===== src/rtl/vga_pkg.sv =====
// -----------------------------------------------------------------------------
// vga_pkg
//   Shared definitions for the VGA control path: speed and palette codes, the
//   pin positions of each control field inside ui_in, the frame-latched
//   control bundle, and a helper that slices those fields out of the
//   debounced pin vector.
// -----------------------------------------------------------------------------
package vga_pkg;

  typedef enum logic [1:0] {
    SPD_NORMAL = 2'd0,
    SPD_FAST   = 2'd1,
    SPD_SLOW   = 2'd2,
    SPD_PAUSE  = 2'd3
  } speed_e;

  typedef enum logic [1:0] {
    PAL_CLASSIC = 2'd0,
    PAL_CYBER   = 2'd1,
    PAL_FOREST  = 2'd2,
    PAL_MONO    = 2'd3
  } palette_e;

  // Positions of the control fields inside the conditioned pin vector.
  localparam int SPEED_LSB    = 0;
  localparam int SPEED_W      = 2;
  localparam int PALETTE_LSB  = 2;
  localparam int PALETTE_W    = 2;
  localparam int SCANLINE_BIT = 4;
  localparam int CTRL_PINS    = SCANLINE_BIT + 1;

  typedef struct packed {
    logic     scanline_off;
    palette_e palette;
    speed_e   speed;
  } ctrl_t;

  function automatic ctrl_t ctrl_from_pins(input logic [CTRL_PINS-1:0] pins);
    ctrl_t c;
    c.speed        = speed_e'(pins[SPEED_LSB +: SPEED_W]);
    c.palette      = palette_e'(pins[PALETTE_LSB +: PALETTE_W]);
    c.scanline_off = pins[SCANLINE_BIT];
    return c;
  endfunction

endpackage : vga_pkg


===== src/rtl/vga_debounce_bit.sv =====
// -----------------------------------------------------------------------------
// vga_debounce_bit
//   Conditions one asynchronous pin: 2-flop synchroniser, stability counter,
//   accepted-level flop and a registered rising-edge pulse.
//
//   Ports
//     clk       in  pixel clock
//     reset     in  asynchronous, active-high reset
//     raw_i     in  asynchronous pin level
//     stable_o  out debounced level
//     rise_o    out one-cycle pulse, the cycle after stable_o goes 0->1
//
//   A new level is accepted only after it has been seen at the synchroniser
//   output for DEBOUNCE_CYCLES consecutive cycles; any shorter excursion just
//   returns the counter to 0.
// -----------------------------------------------------------------------------
module vga_debounce_bit #(
  parameter int DEBOUNCE_CYCLES = 65536,
  parameter int CNT_W           = 16
) (
  input  logic clk,
  input  logic reset,
  input  logic raw_i,
  output logic stable_o,
  output logic rise_o
);

  localparam logic [CNT_W-1:0] CNT_MAX = CNT_W'(DEBOUNCE_CYCLES - 1);

  logic             s1_q;
  logic             s2_q;
  logic [CNT_W-1:0] cnt_q;
  logic [CNT_W-1:0] cnt_d;
  logic             stable_q;
  logic             stable_d;
  logic             stable_dly_q;
  logic             rise_q;
  logic             rise_d;

  // NOTE: combinational blocks assign a default to every output first, so no
  // path can leave a signal unassigned and infer a latch.
  always_comb begin
    cnt_d    = cnt_q;
    stable_d = stable_q;
    if (s2_q == stable_q) begin
      cnt_d = '0;
    end else if (cnt_q == CNT_MAX) begin
      stable_d = s2_q;
      cnt_d    = '0;
    end else begin
      cnt_d = cnt_q + CNT_W'(1);
    end
  end

  // stable_dly_q holds last cycle's level, so the pulse lands one cycle
  // after the accepted level rises and never on a fall.
  assign rise_d = stable_q & ~stable_dly_q;

  // NOTE: sequential state is updated with non-blocking assignments so every
  // flop samples pre-edge values; this is what keeps s1 -> s2 a true 2-stage
  // chain rather than collapsing into one flop.
  always_ff @(posedge clk or posedge reset) begin
    if (reset) begin
      s1_q         <= 1'b0;
      s2_q         <= 1'b0;
      cnt_q        <= '0;
      stable_q     <= 1'b0;
      stable_dly_q <= 1'b0;
      rise_q       <= 1'b0;
    end else begin
      // Synchroniser: nothing may sit between s1 and s2.
      s1_q         <= raw_i;
      s2_q         <= s1_q;
      cnt_q        <= cnt_d;
      stable_q     <= stable_d;
      stable_dly_q <= stable_q;
      rise_q       <= rise_d;
    end
  end

  assign stable_o = stable_q;
  assign rise_o   = rise_q;

endmodule : vga_debounce_bit


===== src/rtl/vga_input_conditioner.sv =====
// -----------------------------------------------------------------------------
// vga_input_conditioner
//   Upstream stage of the VGA pixel/animation logic. Debounces every ui_in
//   pin, produces rising-edge pulses, and latches the speed / palette /
//   scanline fields only at frame start so a change never tears mid-frame.
//
//   Ports
//     clk                in  pixel clock
//     reset              in  asynchronous, active-high reset
//     raw_in[N_IN]       in  asynchronous pin levels
//     frame_start        in  1-cycle pulse on the vsync rising edge
//     stable_out[N_IN]   out debounced levels
//     rise_pulse[N_IN]   out 1-cycle pulse after stable_out[i] rises
//     ctrl_speed[2]      out frame-latched stable_out[1:0]
//     ctrl_palette[2]    out frame-latched stable_out[3:2]
//     ctrl_scanline_off  out frame-latched stable_out[4]
//     ctrl_pause         out pause latch
//
//   Build option
//     VGA_PAUSE_TOGGLE_EN  when defined, pin TOGGLE_BIT is a momentary pause
//                          button: presses are collected during a frame and
//                          toggle ctrl_pause once at the next frame_start.
//                          When undefined, ctrl_pause is tied to 0.
// -----------------------------------------------------------------------------
module vga_input_conditioner
  import vga_pkg::*;
#(
  parameter int N_IN            = 8,
  parameter int DEBOUNCE_CYCLES = 65536,
  parameter int CNT_W           = 16,
  parameter int TOGGLE_BIT      = 7
) (
  input  logic            clk,
  input  logic            reset,
  input  logic [N_IN-1:0] raw_in,
  input  logic            frame_start,
  output logic [N_IN-1:0] stable_out,
  output logic [N_IN-1:0] rise_pulse,
  output logic [1:0]      ctrl_speed,
  output logic [1:0]      ctrl_palette,
  output logic            ctrl_scanline_off,
  output logic            ctrl_pause
);

  // Elaboration-time guard against parameter sets the logic cannot honour.
  if (N_IN < CTRL_PINS || TOGGLE_BIT >= N_IN || DEBOUNCE_CYCLES < 2 ||
      (2 ** CNT_W) < DEBOUNCE_CYCLES) begin : g_bad_params
    $error("vga_input_conditioner: illegal parameter combination");
  end

  for (genvar i = 0; i < N_IN; i++) begin : g_pin
    vga_debounce_bit #(
      .DEBOUNCE_CYCLES (DEBOUNCE_CYCLES),
      .CNT_W           (CNT_W)
    ) u_debounce (
      .clk      (clk),
      .reset    (reset),
      .raw_i    (raw_in[i]),
      .stable_o (stable_out[i]),
      .rise_o   (rise_pulse[i])
    );
  end

  // Frame latch: samples the registered stable_out, so a level that flips on
  // the same edge as frame_start is captured as its old value and the new one
  // is only picked up at the following frame_start.
  ctrl_t ctrl_q;
  ctrl_t ctrl_d;

  always_comb begin
    ctrl_d = ctrl_q;
    if (frame_start) begin
      ctrl_d = ctrl_from_pins(stable_out[CTRL_PINS-1:0]);
    end
  end

  always_ff @(posedge clk or posedge reset) begin
    if (reset) begin
      ctrl_q <= '0;
    end else begin
      ctrl_q <= ctrl_d;
    end
  end

  assign ctrl_speed        = ctrl_q.speed;
  assign ctrl_palette      = ctrl_q.palette;
  assign ctrl_scanline_off = ctrl_q.scanline_off;

`ifdef VGA_PAUSE_TOGGLE_EN
  // pending_q remembers "at least one press this frame"; extra presses merge.
  // A press arriving on the frame_start edge itself reloads pending so it
  // counts toward the next frame rather than being lost.
  logic pending_q;
  logic pending_d;
  logic pause_q;
  logic pause_d;

  always_comb begin
    pending_d = pending_q | rise_pulse[TOGGLE_BIT];
    pause_d   = pause_q;
    if (frame_start) begin
      pause_d   = pause_q ^ pending_q;
      pending_d = rise_pulse[TOGGLE_BIT];
    end
  end

  always_ff @(posedge clk or posedge reset) begin
    if (reset) begin
      pending_q <= 1'b0;
      pause_q   <= 1'b0;
    end else begin
      pending_q <= pending_d;
      pause_q   <= pause_d;
    end
  end

  assign ctrl_pause = pause_q;
`else
  assign ctrl_pause = 1'b0;
`endif

endmodule : vga_input_conditioner


===== config.mk =====
export PLATFORM = ihp-sg13g2
export DESIGN_NAME = vga_input_conditioner
export DESIGN_NICKNAME = d
export VERILOG_FILES = /design/src/rtl/vga_pkg.sv /design/src/rtl/vga_debounce_bit.sv /design/src/rtl/vga_input_conditioner.sv
export SDC_FILE = /design/constraint.sdc
export NUM_CORES = 1
export LEC_CHECK = 0
export BUFFER_PORTS_ARGS = -buffer_cell sg13g2_buf_2
export CAP_MARGIN = 20
export CORE_ASPECT_RATIO = 2
export CORE_MARGIN = 20
export CORE_UTILIZATION = 54
export DETAILED_ROUTE_END_ITERATION = 16
export GPL_TIMING_DRIVEN = 0
export PLACE_DENSITY = 0.78
export SLEW_MARGIN = 20
export SYNTH_ARGS = -nofsm -noshare
export SYNTH_HDL_FRONTEND = slang
export SYNTH_SLANG_ARGS = --single-unit

===== constraint.sdc =====
create_clock -name clk -period 4.2 [get_ports clk]
set_clock_uncertainty 0.1 [all_clocks]
set_input_delay 0.84 -clock clk [delete_from_list [all_inputs] [get_ports clk]]
set_output_delay 0.84 -clock clk [all_outputs]
set_load 0.01 [all_outputs]

==> impl_summary.log, run 1 <==
INFO  metric detail_route.wirelength.metal2 = 12000 um
INFO  metric post_synth_inst_count = 703
INFO  metric postSynthRegisterBits = 173
INFO  metric die_height = 267 um
INFO  metric yosysSeqAreaShare = 0.612
INFO  metric critical_path.startpoint_type = flip-flop
INFO  metric r2r-start = g_pin[1].u_debounce.cnt_q[0]
INFO  metric taps = 0
INFO  metric final_area = 0.0161 sq mm
INFO  metric grt_usage = 0.0691
INFO  metric htreeDepth = 5
INFO  metric post_synth_mux_area_share = 0.0223
INFO  metric critPathCaptureType = output pin
INFO  metric fp.dieW = 153 um
INFO  metric metal3_wirelength = 6930 um
INFO  metric clk_pin_slew = 0.03 ns
INFO  metric place.detailed.hpwl = 14400 um
INFO  metric ys_types = 23
INFO  metric viasPerCell = 6.09
INFO  metric xor_and_xnor_fraction_of_the_mapped_netlist_area = 0.128
INFO  metric worst_slew_pin_slew = 0.310 ns
INFO  metric ff2ff_setup_slack = 2.73 ns
INFO  metric cts.sinks = 173
INFO  metric grt_max_degree = 17
INFO  metric cts.repair_timing.setup_buffer_count = 0
INFO  metric core.rowCount = 59
INFO  metric grt_setup_unrepaired = false
INFO  metric cts-resized-gates = 0
INFO  metric dp_slack = 2.12 ns
INFO  metric placedInstanceArea = 0.0145 sq mm
INFO  metric final-setup-viol-count = 0
INFO  metric final-hold-violation-count = 0
INFO  metric residual_antenna_violating_net_count_after_detailed_routing = 0
INFO  metric post_route_cells_drive_above_1_share = 0.112
INFO  metric mean_area_per_synthesized_cell = 19.7 sq um
INFO  metric path_class = flip-flop to output pin
INFO  metric required_time_worst_endpoint = 3.26 ns
INFO  metric place.port_buffers = 30
INFO  metric grt-ovfl-total = 0
INFO  metric antennaDiodeCount = 0
INFO  metric synth.net_count = 714
INFO  metric max_slew_headroom_at_the_worst_pin = 0.877
INFO  metric final-instance-count-excl-fill = 847
INFO  metric setup.worst_path.start = g_pin[1].u_debounce.stable_o
INFO  metric pin_count = 33
INFO  metric initial_core_util = 0.551
INFO  metric power.ir.vdd_worst = 4.23 mV
INFO  metric failing_checks = max-fanout violations
INFO  metric core_area = 0.0252 sq mm
INFO  metric grt_pass1_wl = 33500 um
INFO  metric total_leakage_power = 672 nW
INFO  metric outcome = complete, but fails checks
INFO  metric worstHoldPathType = flip-flop to flip-flop
INFO  metric max_fanout_violation_count = 1
INFO  metric maxClockFrequency = 570 MHz
INFO  metric dr_wl_metal4 = 835 um
INFO  metric iteration_count_of_the_initial_detailed_routing_pass = 5
INFO  metric routed_wire_length_per_instance = 23.4 um
INFO  metric highest_layer = Metal5
INFO  metric yosys-top-cells-area = dfrbpq_1, xnor2_1, nor2_1, xor2_1, mux2_1
INFO  metric hp-start = g_pin[6].u_debounce.s1_q
INFO  metric final.setup.worst_slack = 2.45 ns
INFO  metric max_cap_violations = 0
INFO  metric rr_worst_depth = 6
INFO  metric whs = 0.0920 ns
INFO  metric synthSimpleGateAreaFrac = 0.194
INFO  metric min_period_over_period = 0.418
INFO  metric gp_routability_congestion = 0.488
INFO  metric critPathMaxFanout = 6
INFO  metric cts_hold_repair.buffers = 0
INFO  metric crit_chain = buf_1, buf_2
INFO  metric clk_latency = 0.37 ns
INFO  metric post-place-cells = 785
INFO  metric vias_in_the_first_global_route = 5308
INFO  metric dr_total_vias = 5156
INFO  metric synth_largest_type_area_fraction = 0.612
INFO  metric cp_slowest_stage_delay = 0.26 ns
INFO  metric netlist_area = 0.0139 sq mm
INFO  metric cts-root-buf = buf_8
INFO  metric cp_data_arrival_time = 0.81 ns
INFO  metric tritoncts = built
INFO  metric drt_wl_total = 19800 um
INFO  metric final_net_count = 847
INFO  metric power.density_cell_area = 249 mW/mm^2
INFO  metric areaGrowthSynthToFinish = 16.1%
INFO  metric library_cell_with_the_largest_summed_area_after_synthesis = dfrbpq_1
INFO  metric synth_compound_gate_area_share = 0.00223
INFO  metric drt_drc_violations_left = 0
INFO  metric finished_core_util = 0.639
INFO  metric finalMaxSlewViolations = 0
INFO  metric largest_family_of_logic_cells_by_synthesized_area = simple AND/OR/NAND/NOR gates
INFO  metric antenna_found_initial = 0
INFO  metric floorplan.die_area = 0.0409 sq mm
INFO  metric fin_setup_tns = 0 ns
INFO  metric capturing_instance_or_port_of_the_critical_path = stable_out[1]
INFO  metric numCtsBuffers = 49
INFO  metric fin_total_pwr = 4.00 mW
INFO  metric cts_max_path_buffers = 3
INFO  metric layout_min_cycle_time = 1.75 ns
INFO  metric crit-reg2reg-capture = g_pin[1].u_debounce.cnt_q[14]
INFO  metric ys_warn_count = 1
INFO  metric critPathSlowestCell = dfrbpq_1
INFO  metric initialDrtViolationCount = 236
-- placed cells by master, fill, tap and decap left out, drive strengths merged --
cell	count
buf	176
nand2	33
and3	1
dfrbpq	173
and2	2
nor4	34
nor2b	13
xnor2	98
nand3	29
or2	1
and4	4
mux2	17
a21oi	2
tielo	1
nand4	26
a21o	1
xor2	24
nor3	26
nor2	139
inv	47
-- logic make-up (layout without fill, tap and decap cells) --
family / Yosys count / after routing
buffers and inverters: 79 / 223
XOR/XNOR: 122 / 122
other: 1 / 1
AND/OR/NAND/NOR: 308 / 308
AO/OA/AOI/OAI: 3 / 3
multiplexers: 17 / 17
flip-flops: 173 / 173
-- routing by layer --
layer   vias up  track usage
Metal5        -            0
Metal4        2      0.00406
Metal3      148       0.0863
Metal2     2300        0.200
Metal1     2706            -
-- synth_stat cells --
library cell / number
nor4_2: 7
mux2_1: 17
tielo: 1
buf_1: 36
inv_1: 34
nor2_1: 139
buf_2: 1
xor2_1: 24
and4_1: 4
nor2b_1: 13
nor3_1: 26
nor4_1: 27
or2_1: 1
nand3_1: 29
xnor2_1: 98
nand2_1: 33
nand4_1: 26
dfrbpq_1: 173
and3_1: 1
a21oi_1: 2
buf_4: 8
and2_1: 2
a21o_1: 1
-- power breakdown --
group	switching [mW]	internal, mW	total [mW]
registers	0.0152	2.25	2.27
clock network	0.528	1.14	1.67
logic	0.0440	0.0217	0.0657
-- flip-flops by register name, indices dropped and copies added, names as in the netlist --
register / cells
ctrl_speed: 2
ctrl_palette: 2
g_pin.u_debounce.rise_o: 8
g_pin.u_debounce.s2_q: 8
g_pin.u_debounce.stable_o: 8
g_pin.u_debounce.s1_q: 8
ctrl_scanline_off: 1
g_pin.u_debounce.cnt_q: 128
g_pin.u_debounce.stable_dly_q: 8
-- worst max-delay path, delay by kind of cell, from the launching register on --
kind                   cells  cell delay, ns
flip-flops                 1            0.26
buffers and inverters      2            0.19
-- worst min path at each step --
stage,end,slack [ns],cells after the start
after floorplan,g_pin[0].u_debounce.s2_q,0.08,0
after global placement,g_pin[1].u_debounce.s2_q,0.08,0
after detailed placement,g_pin[7].u_debounce.s2_q,0.09,0
after CTS,g_pin[7].u_debounce.s2_q,0.09,0
after global routing,g_pin[7].u_debounce.s2_q,0.09,0
final,g_pin[6].u_debounce.s2_q,0.09,0
-- final cells by class --
cell class	instances	area [sq um]
Fill cell	1167	9080
Sequential cell	173	8480
Multi-Input combinational cell	450	4800
Clock buffer	49	1500
Timing Repair Buffer	82	650
Buffer	45	386
Inverter	34	185
Clock inverter	13	70.8
Tie cell	1	7.26
Note: power is estimated with default switching activity, not from simulation.
==> inputs of run 2 (changes only) <==
clock period = 1.6 ns   (was 4.2 ns; I/O delays follow)
==> run 2 against run 1 <==
  * The run still ends with max-fanout violations unresolved
  * Cell area increased by 1.0%
  * Final cell count increased by 1.2%
  * Critical path depth increased by 4
  * Sequential share of layout area decreased by 0.52 points
  * Flip-flop and latch count unchanged
  * Largest cell class unchanged
  * Largest power group unchanged
==> impl_summary.log, run 2 (synthesis results as in run 1) <==
INFO  metric floorplan.die_area = 0.0409 sq mm
INFO  metric htreeDepth = 5
INFO  metric power.density_cell_area = 647 mW/mm^2
INFO  metric footprint_of_the_multi_input_gates = 0.00481 sq mm
INFO  metric clk_pin_slew = 0.03 ns
INFO  metric setup.worst_path.start = g_pin[1].u_debounce.cnt_q[0]
INFO  metric grt_setup_unrepaired = false
INFO  metric outcome = complete, but fails checks
INFO  metric worstHoldPathType = flip-flop to flip-flop
INFO  metric dp_slack = -0.0408 ns
INFO  metric initial_core_util = 0.551
INFO  metric final_cell_mix = dfrbpq_1, nor2_1, xnor2_1, buf_1, inv_1
INFO  metric worst_slew_pin_slew = 0.330 ns
INFO  metric numCtsBuffers = 49
INFO  metric antennaDiodeCount = 0
INFO  metric final_area = 0.0162 sq mm
INFO  metric iteration_count_of_the_initial_detailed_routing_pass = 4
INFO  metric cts_max_path_buffers = 3
INFO  metric min_period_over_period = 0.918
INFO  metric antenna_found_initial = 0
INFO  metric post-place-cells = 787
INFO  metric initialDrtViolationCount = 276
INFO  metric layout_min_cycle_time = 1.47 ns
INFO  metric taps = 0
INFO  metric final_net_count = 857
INFO  metric final-instance-count-excl-fill = 857
INFO  metric place.port_buffers = 30
INFO  metric critPathMaxFanout = 8
INFO  metric fp.dieW = 153 um
INFO  metric finalMaxSlewViolations = 0
INFO  metric filler_cells_inserted = 1146
INFO  metric final.setup.worst_slack = 0.132 ns
INFO  metric place.detailed.hpwl = 14400 um
INFO  metric final-hold-violation-count = 0
INFO  metric cp_data_arrival_time = 1.61 ns
INFO  metric critical_path.startpoint_type = flip-flop
INFO  metric groute.layer.metal2.usage = 0.208
INFO  metric final-seq-area = 0.00848 sq mm
INFO  metric post_route_cells_drive_above_1_share = 0.113
INFO  metric detail_route.wirelength.metal2 = 12500 um
INFO  metric required_time_worst_endpoint = 1.74 ns
INFO  metric grt-ovfl-total = 0
INFO  metric power.ir.vdd_worst = 8.38 mV
INFO  metric most_flops_register = g_pin.u_debounce.cnt_q
INFO  metric pin_count = 33
INFO  metric clk_latency = 0.37 ns
INFO  metric fin_total_pwr = 10.5 mW
INFO  metric viasPerCell = 6.02
INFO  metric grt_usage = 0.0702
INFO  metric gp_routability_congestion = 0.508
INFO  metric drt_wl_total = 20200 um
INFO  metric cts-root-buf = buf_8
INFO  metric total_leakage_power = 666 nW
INFO  metric r2r-start = g_pin[1].u_debounce.cnt_q[0]
INFO  metric cts.sinks = 173
INFO  metric final-setup-viol-count = 0
INFO  metric busiest_layer = Metal2
INFO  metric core.rowCount = 59
INFO  metric number_of_flip_flops_in_the_largest_register = 128
INFO  metric grt_max_degree = 17
INFO  metric routed_wire_length_per_instance = 23.5 um
INFO  metric layout_commonest_cell = dfrbpq_1
INFO  metric metal3_wirelength = 7180 um
INFO  metric grt.metal3_usage = 0.0863
INFO  metric dr_wl_metal4 = 454 um
INFO  metric vias_in_the_first_global_route = 5279
INFO  metric tritoncts = built
INFO  metric areaGrowthSynthToFinish = 17.2%
INFO  metric path_class = flip-flop to flip-flop
INFO  metric gr-usage-metal4 = 0.00110
INFO  metric placedInstanceArea = 0.0145 sq mm
INFO  metric maxClockFrequency = 681 MHz
INFO  metric cts.repair_timing.setup_buffer_count = 0
INFO  metric residual_antenna_violating_net_count_after_detailed_routing = 0
INFO  metric drt_drc_violations_left = 0
INFO  metric die_height = 267 um
INFO  metric dr_total_vias = 5158
INFO  metric critPathCaptureType = flip-flop
INFO  metric grt_pass1_wl = 33900 um
INFO  metric max_slew_headroom_at_the_worst_pin = 0.868
INFO  metric max_cap_violations = 0
INFO  metric core_area = 0.0252 sq mm
INFO  metric max_fanout_violation_count = 1
INFO  metric hp-start = g_pin[3].u_debounce.s1_q
INFO  metric failing_checks = max-fanout violations
## run 2: worst max-delay path, stage by stage (launching register included)
cell and delay [ns]:
dfrbpq_1 0.23, nand4_1 0.26, buf_4 0.16, buf_1 0.16, nor4_1 0.24, xnor2_1 0.14, nor2_1 0.05
## run 2: report_power, final
group	switching [mW]	total [mW]	internal [mW]
registers	0.0394	5.96	5.92
clock network	1.37	4.36	2.99
logic	0.119	0.187	0.0682
total	1.53	10.5	8.97
## run 2: timing repair
action                                 4_1_cts  5_1_grt
resized for setup                            0        1
hold buffers                                 8        0
endpoints found under the hold margin        8        0
setup endpoints to repair                    0        1
## run 2: final timing paths
| path | end | slack, ns | cells after the start |
|---|---|---|---|
| max in group asynchronous | g_pin[5].u_debounce.cnt_q[4] | 0.35 | 6 |
| min | g_pin[3].u_debounce.s2_q | 0.09 | 0 |
| min reg2reg | g_pin[3].u_debounce.s2_q | 0.09 | 0 |
| max reg2reg | g_pin[1].u_debounce.cnt_q[12] | 0.13 | 6 |
| min in group asynchronous | g_pin[1].u_debounce.cnt_q[5] | 0.43 | 4 |
| max | g_pin[1].u_debounce.cnt_q[12] | 0.13 | 6 |
## run 2: area by class of cell
type	count	share of cell area
Buffer	45	0.0238
Clock buffer	49	0.0926
Timing Repair Buffer	92	0.0489
Sequential cell	173	0.522
Clock inverter	13	0.00436
Inverter	34	0.0117
Multi-Input combinational cell	450	0.296
Tie cell	1	0.000447
## run 2: metrics by stage
stage	TNS [ns]	util	hold WS (ns)
after floorplan	0	-	0.0836
after CTS	0	0.645	0.0916
after detailed placement	-0.320	0.577	0.0850
after global routing	0	0.646	0.0938
after global placement	-13.72	0.562	0.0846
final	0	0.646	0.0913
## run 2: per-layer routing
layer / vias to the layer above / part of all wire
Metal5: - / 0.000099
Metal2: 2318 / 0.62
Metal4: 2 / 0.023
Metal3: 93 / 0.36
Metal1: 2745 / -
==> inputs of run 3 (changes only) <==
CORE_UTILIZATION = 25   (was 54)
GPL_TIMING_DRIVEN = 1   (was 0)
PLACE_DENSITY = not set   (was 0.78)
SYNTH_HIERARCHICAL = 1   (was not set)
==> run 3 against run 2 <==
  * The flow still finishes with violations (max-fanout violations)
  * Combinational power is 3% lower
  * Fmax rose by 9.6%
  * Synthesized cell count fell by 1.4%
  * Synthesized area rose by 0.20%
  * Sequential share of layout area fell by 1.6 points
==> impl_summary.log, run 3 <==
INFO  metric outcome = complete, but fails checks
INFO  metric failing_checks = max-fanout violations
INFO  metric layout_commonest_cell = dfrbpq_1
INFO  metric switching_share_of_power = 0.148
INFO  metric clk_latency = 0.29 ns
INFO  metric core.rowCount = 87
INFO  metric ys_types = 19
INFO  metric min_period_over_period = 0.837
INFO  metric initialDrtViolationCount = 207
INFO  metric critPathMaxFanout = 7
INFO  metric yosysSeqAreaShare = 0.610
INFO  metric yosys-top-cells-count = dfrbpq_1, nor2_1, xnor2_1
INFO  metric p_int = 10.4 mW
INFO  metric crit-reg2reg-capture = g_pin[3].u_debounce/cnt_q[10]
INFO  metric areaGrowthSynthToFinish = 20.7%
INFO  metric most_flops_register = g_pin.u_debounce/cnt_q
INFO  metric dr_wl_metal4 = 81 um
INFO  metric cts-root-buf = buf_16
INFO  metric worst_slew_pin_slew = 0.311 ns
INFO  metric power.ir.vdd_worst = 13.8 mV
INFO  metric synthMostInstantiatedCell = dfrbpq_1
INFO  metric library_cell_with_the_largest_summed_area_after_synthesis = dfrbpq_1
INFO  metric grt_usage = 0.0361
INFO  metric maxClockFrequency = 747 MHz
INFO  metric iteration_count_of_the_initial_detailed_routing_pass = 4
INFO  metric filler_cells_inserted = 3523
INFO  metric dp_slack = 0.285 ns
INFO  metric core_area = 0.0546 sq mm
INFO  metric yosys-top-cells-area = dfrbpq_1, xnor2_1, nor2_1, mux2_1, nor4_2
INFO  metric number_of_flip_flops_in_the_largest_register = 128
INFO  metric post_route_cells_drive_above_1_share = 0.125
INFO  metric final-hold-violation-count = 0
INFO  metric post_synth_inst_count = 693
INFO  metric critical_path.top_delay_family = simple AND/OR/NAND/NOR gates
INFO  metric taps = 0
INFO  metric tritoncts = built
INFO  metric timing.hold.worst_path_depth = 1
INFO  metric placedInstanceArea = 0.0144 sq mm
INFO  metric gp_routability_congestion = 0.482
INFO  metric crit_chain = nand4_1, buf_1, nor4_1, xnor2_1, nor2_1
INFO  metric place.port_buffers = 31
INFO  metric hp-start = raw_in[0]
INFO  metric max_cap_violations = 0
INFO  metric max_slew_headroom_at_the_worst_pin = 0.876
INFO  metric cts.sinks = 173
INFO  metric fp.dieW = 207 um
INFO  metric power.density_cell_area = 732 mW/mm^2
INFO  metric grt_pass1_wl = 32600 um
INFO  metric dr_total_vias = 4886
INFO  metric net-switching-power = 1.82 mW
INFO  metric rr_worst_depth = 5
INFO  metric synth_largest_type_area_fraction = 0.610
INFO  metric residual_antenna_violating_net_count_after_detailed_routing = 0
INFO  metric cts-resized-gates = 0
INFO  metric cts_max_path_buffers = 3
INFO  metric finished_core_util = 0.307
INFO  metric grt_setup_unrepaired = false
INFO  metric layout_min_cycle_time = 1.34 ns
INFO  metric power_frac_clock = 0.499
INFO  metric total_leakage_power = 2470 nW
INFO  metric htreeDepth = 5
INFO  metric viasPerCell = 5.93
INFO  metric routed_wire_length_per_instance = 23.8 um
INFO  metric detail_route.wirelength.metal2 = 11900 um
INFO  metric initial_core_util = 0.254
INFO  metric final-setup-viol-count = 0
INFO  metric critical_path.startpoint_type = flip-flop
INFO  metric drt_wl_total = 19600 um
INFO  metric final-instance-count-excl-fill = 824
INFO  metric mean_area_per_synthesized_cell = 20.0 sq um
INFO  metric critPathBufInv = 1
INFO  metric drt_drc_violations_left = 0
INFO  metric finalMaxSlewViolations = 0
INFO  metric ff2ff_setup_slack = 0.26 ns
INFO  metric critPathCaptureType = flip-flop
INFO  metric fin_setup_tns = 0 ns
INFO  metric final_area = 0.0168 sq mm
INFO  metric required_time_worst_endpoint = 1.67 ns
INFO  metric place.detailed.hpwl = 13900 um
INFO  metric antennaDiodeCount = 0
INFO  metric antenna_found_initial = 0
INFO  metric worstHoldPathType = input port to flip-flop
INFO  metric post-place-cells = 755
INFO  metric comb_power_share = 0.015
INFO  metric cp_slowest_stage_delay = 0.29 ns
INFO  metric synth.net_count = 704
INFO  metric metal3_wirelength = 7690 um
INFO  metric final.setup.worst_slack = 0.261 ns
INFO  metric grt-ovfl-total = 0
INFO  metric final_net_count = 824
INFO  metric numCtsBuffers = 49
INFO  metric max_fanout_violation_count = 1
INFO  metric pin_count = 33
INFO  metric ys_warn_count = 11
INFO  metric vias_in_the_first_global_route = 5144
INFO  metric die_height = 373 um
INFO  metric yosys_most_used_dff = dfrbpq_1
INFO  metric share_seq_of_total_power = 0.486
INFO  metric final_cell_mix = dfrbpq_1, nor2_1, xnor2_1, inv_1, buf_16
INFO  metric floorplan.die_area = 0.0771 sq mm
INFO  metric grt_max_degree = 17
INFO  metric critPathSlowestCell = nand4_1
INFO  metric r2r-start = g_pin[3].u_debounce/cnt_q[0]
INFO  metric cp_data_arrival_time = 1.41 ns
INFO  metric netlist_area = 0.0139 sq mm
INFO  metric path_class = flip-flop to flip-flop
INFO  metric clk_pin_slew = 0.02 ns
INFO  metric hold_end = g_pin[0].u_debounce/s1_q
INFO  metric postSynthRegisterBits = 173
## run 3: cell types whose count changed after synthesis, moves of 10 or more
cell     before  now
mux2_1       17   29
xnor2_1      98   88
nor2b_1      13   24
buf_1        36    9
nor3_1       26   16
nor4_1       27    8
## run 3: final cells by class
type,instances,area [sq um],share of cell area
inverters,41,223,0.0133
repair buffers,86,767,0.0458
clock inverters,13,70.8,0.00422
tie cells,1,7.26,0.000433
clock buffers,49,2220,0.133
multi-input cells,461,5000,0.298
flip-flops and latches,173,8480,0.506
## run 3: per-layer routing
metal / global-route usage / share of wire
Metal2: 0.0984 / 0.60
Metal3: 0.0510 / 0.39
Metal4: 0 / 0.0041
Metal5: 0 / 0
## run 3: power groups by stage
stage / registers [mW] / clock network (mW) / logic [mW]
after floorplan: 5.99 / 0 / 0.111
after global placement: 6.00 / 0 / 0.171
after detailed placement: 6.00 / 0 / 0.174
after CTS: 5.96 / 6.21 / 0.183
after global routing: 5.97 / 6.41 / 0.206
final: 5.96 / 6.12 / 0.181
## run 3: worst max-delay path by stage
stage,startpoint,endpoint,depth (start not counted)
finish,g_pin[3].u_debounce/cnt_q[0],g_pin[3].u_debounce/cnt_q[10],5
global route,g_pin[3].u_debounce/cnt_q[0],g_pin[3].u_debounce/stable_o,4
CTS,g_pin[1].u_debounce/cnt_q[1],g_pin[1].u_debounce/stable_o,4
detailed placement,g_pin[1].u_debounce/cnt_q[1],g_pin[1].u_debounce/stable_o,4
global placement,g_pin[1].u_debounce/cnt_q[1],g_pin[1].u_debounce/stable_o,4
floorplan,g_pin[0].u_debounce/cnt_q[1],g_pin[0].u_debounce/cnt_q[13],5
## run 3: cell families after synthesis
logic type,synth area share
mux,0.0379
xor+xnor,0.109
simple gates,0.201
flops,0.610
buf+inv,0.0291
compound gates,0.0125
other cells,0.000523
## run 3: what timing repair did
action                                 CTS  global route
setup buffers                            0             0
endpoints found under the hold margin    5             2
hold buffers                             5             2
## run 3: stage by stage
step | hold WS (ns) | power (mW)
2_1_floorplan | 0.0836 | 6.10
4_1_cts | 0.000437 | 12.4
3_3_place_gp | 0.0843 | 6.17
6_report | 0.0406 | 12.3
5_1_grt | 0.0245 | 12.6
3_5_place_dp | 0.0842 | 6.18
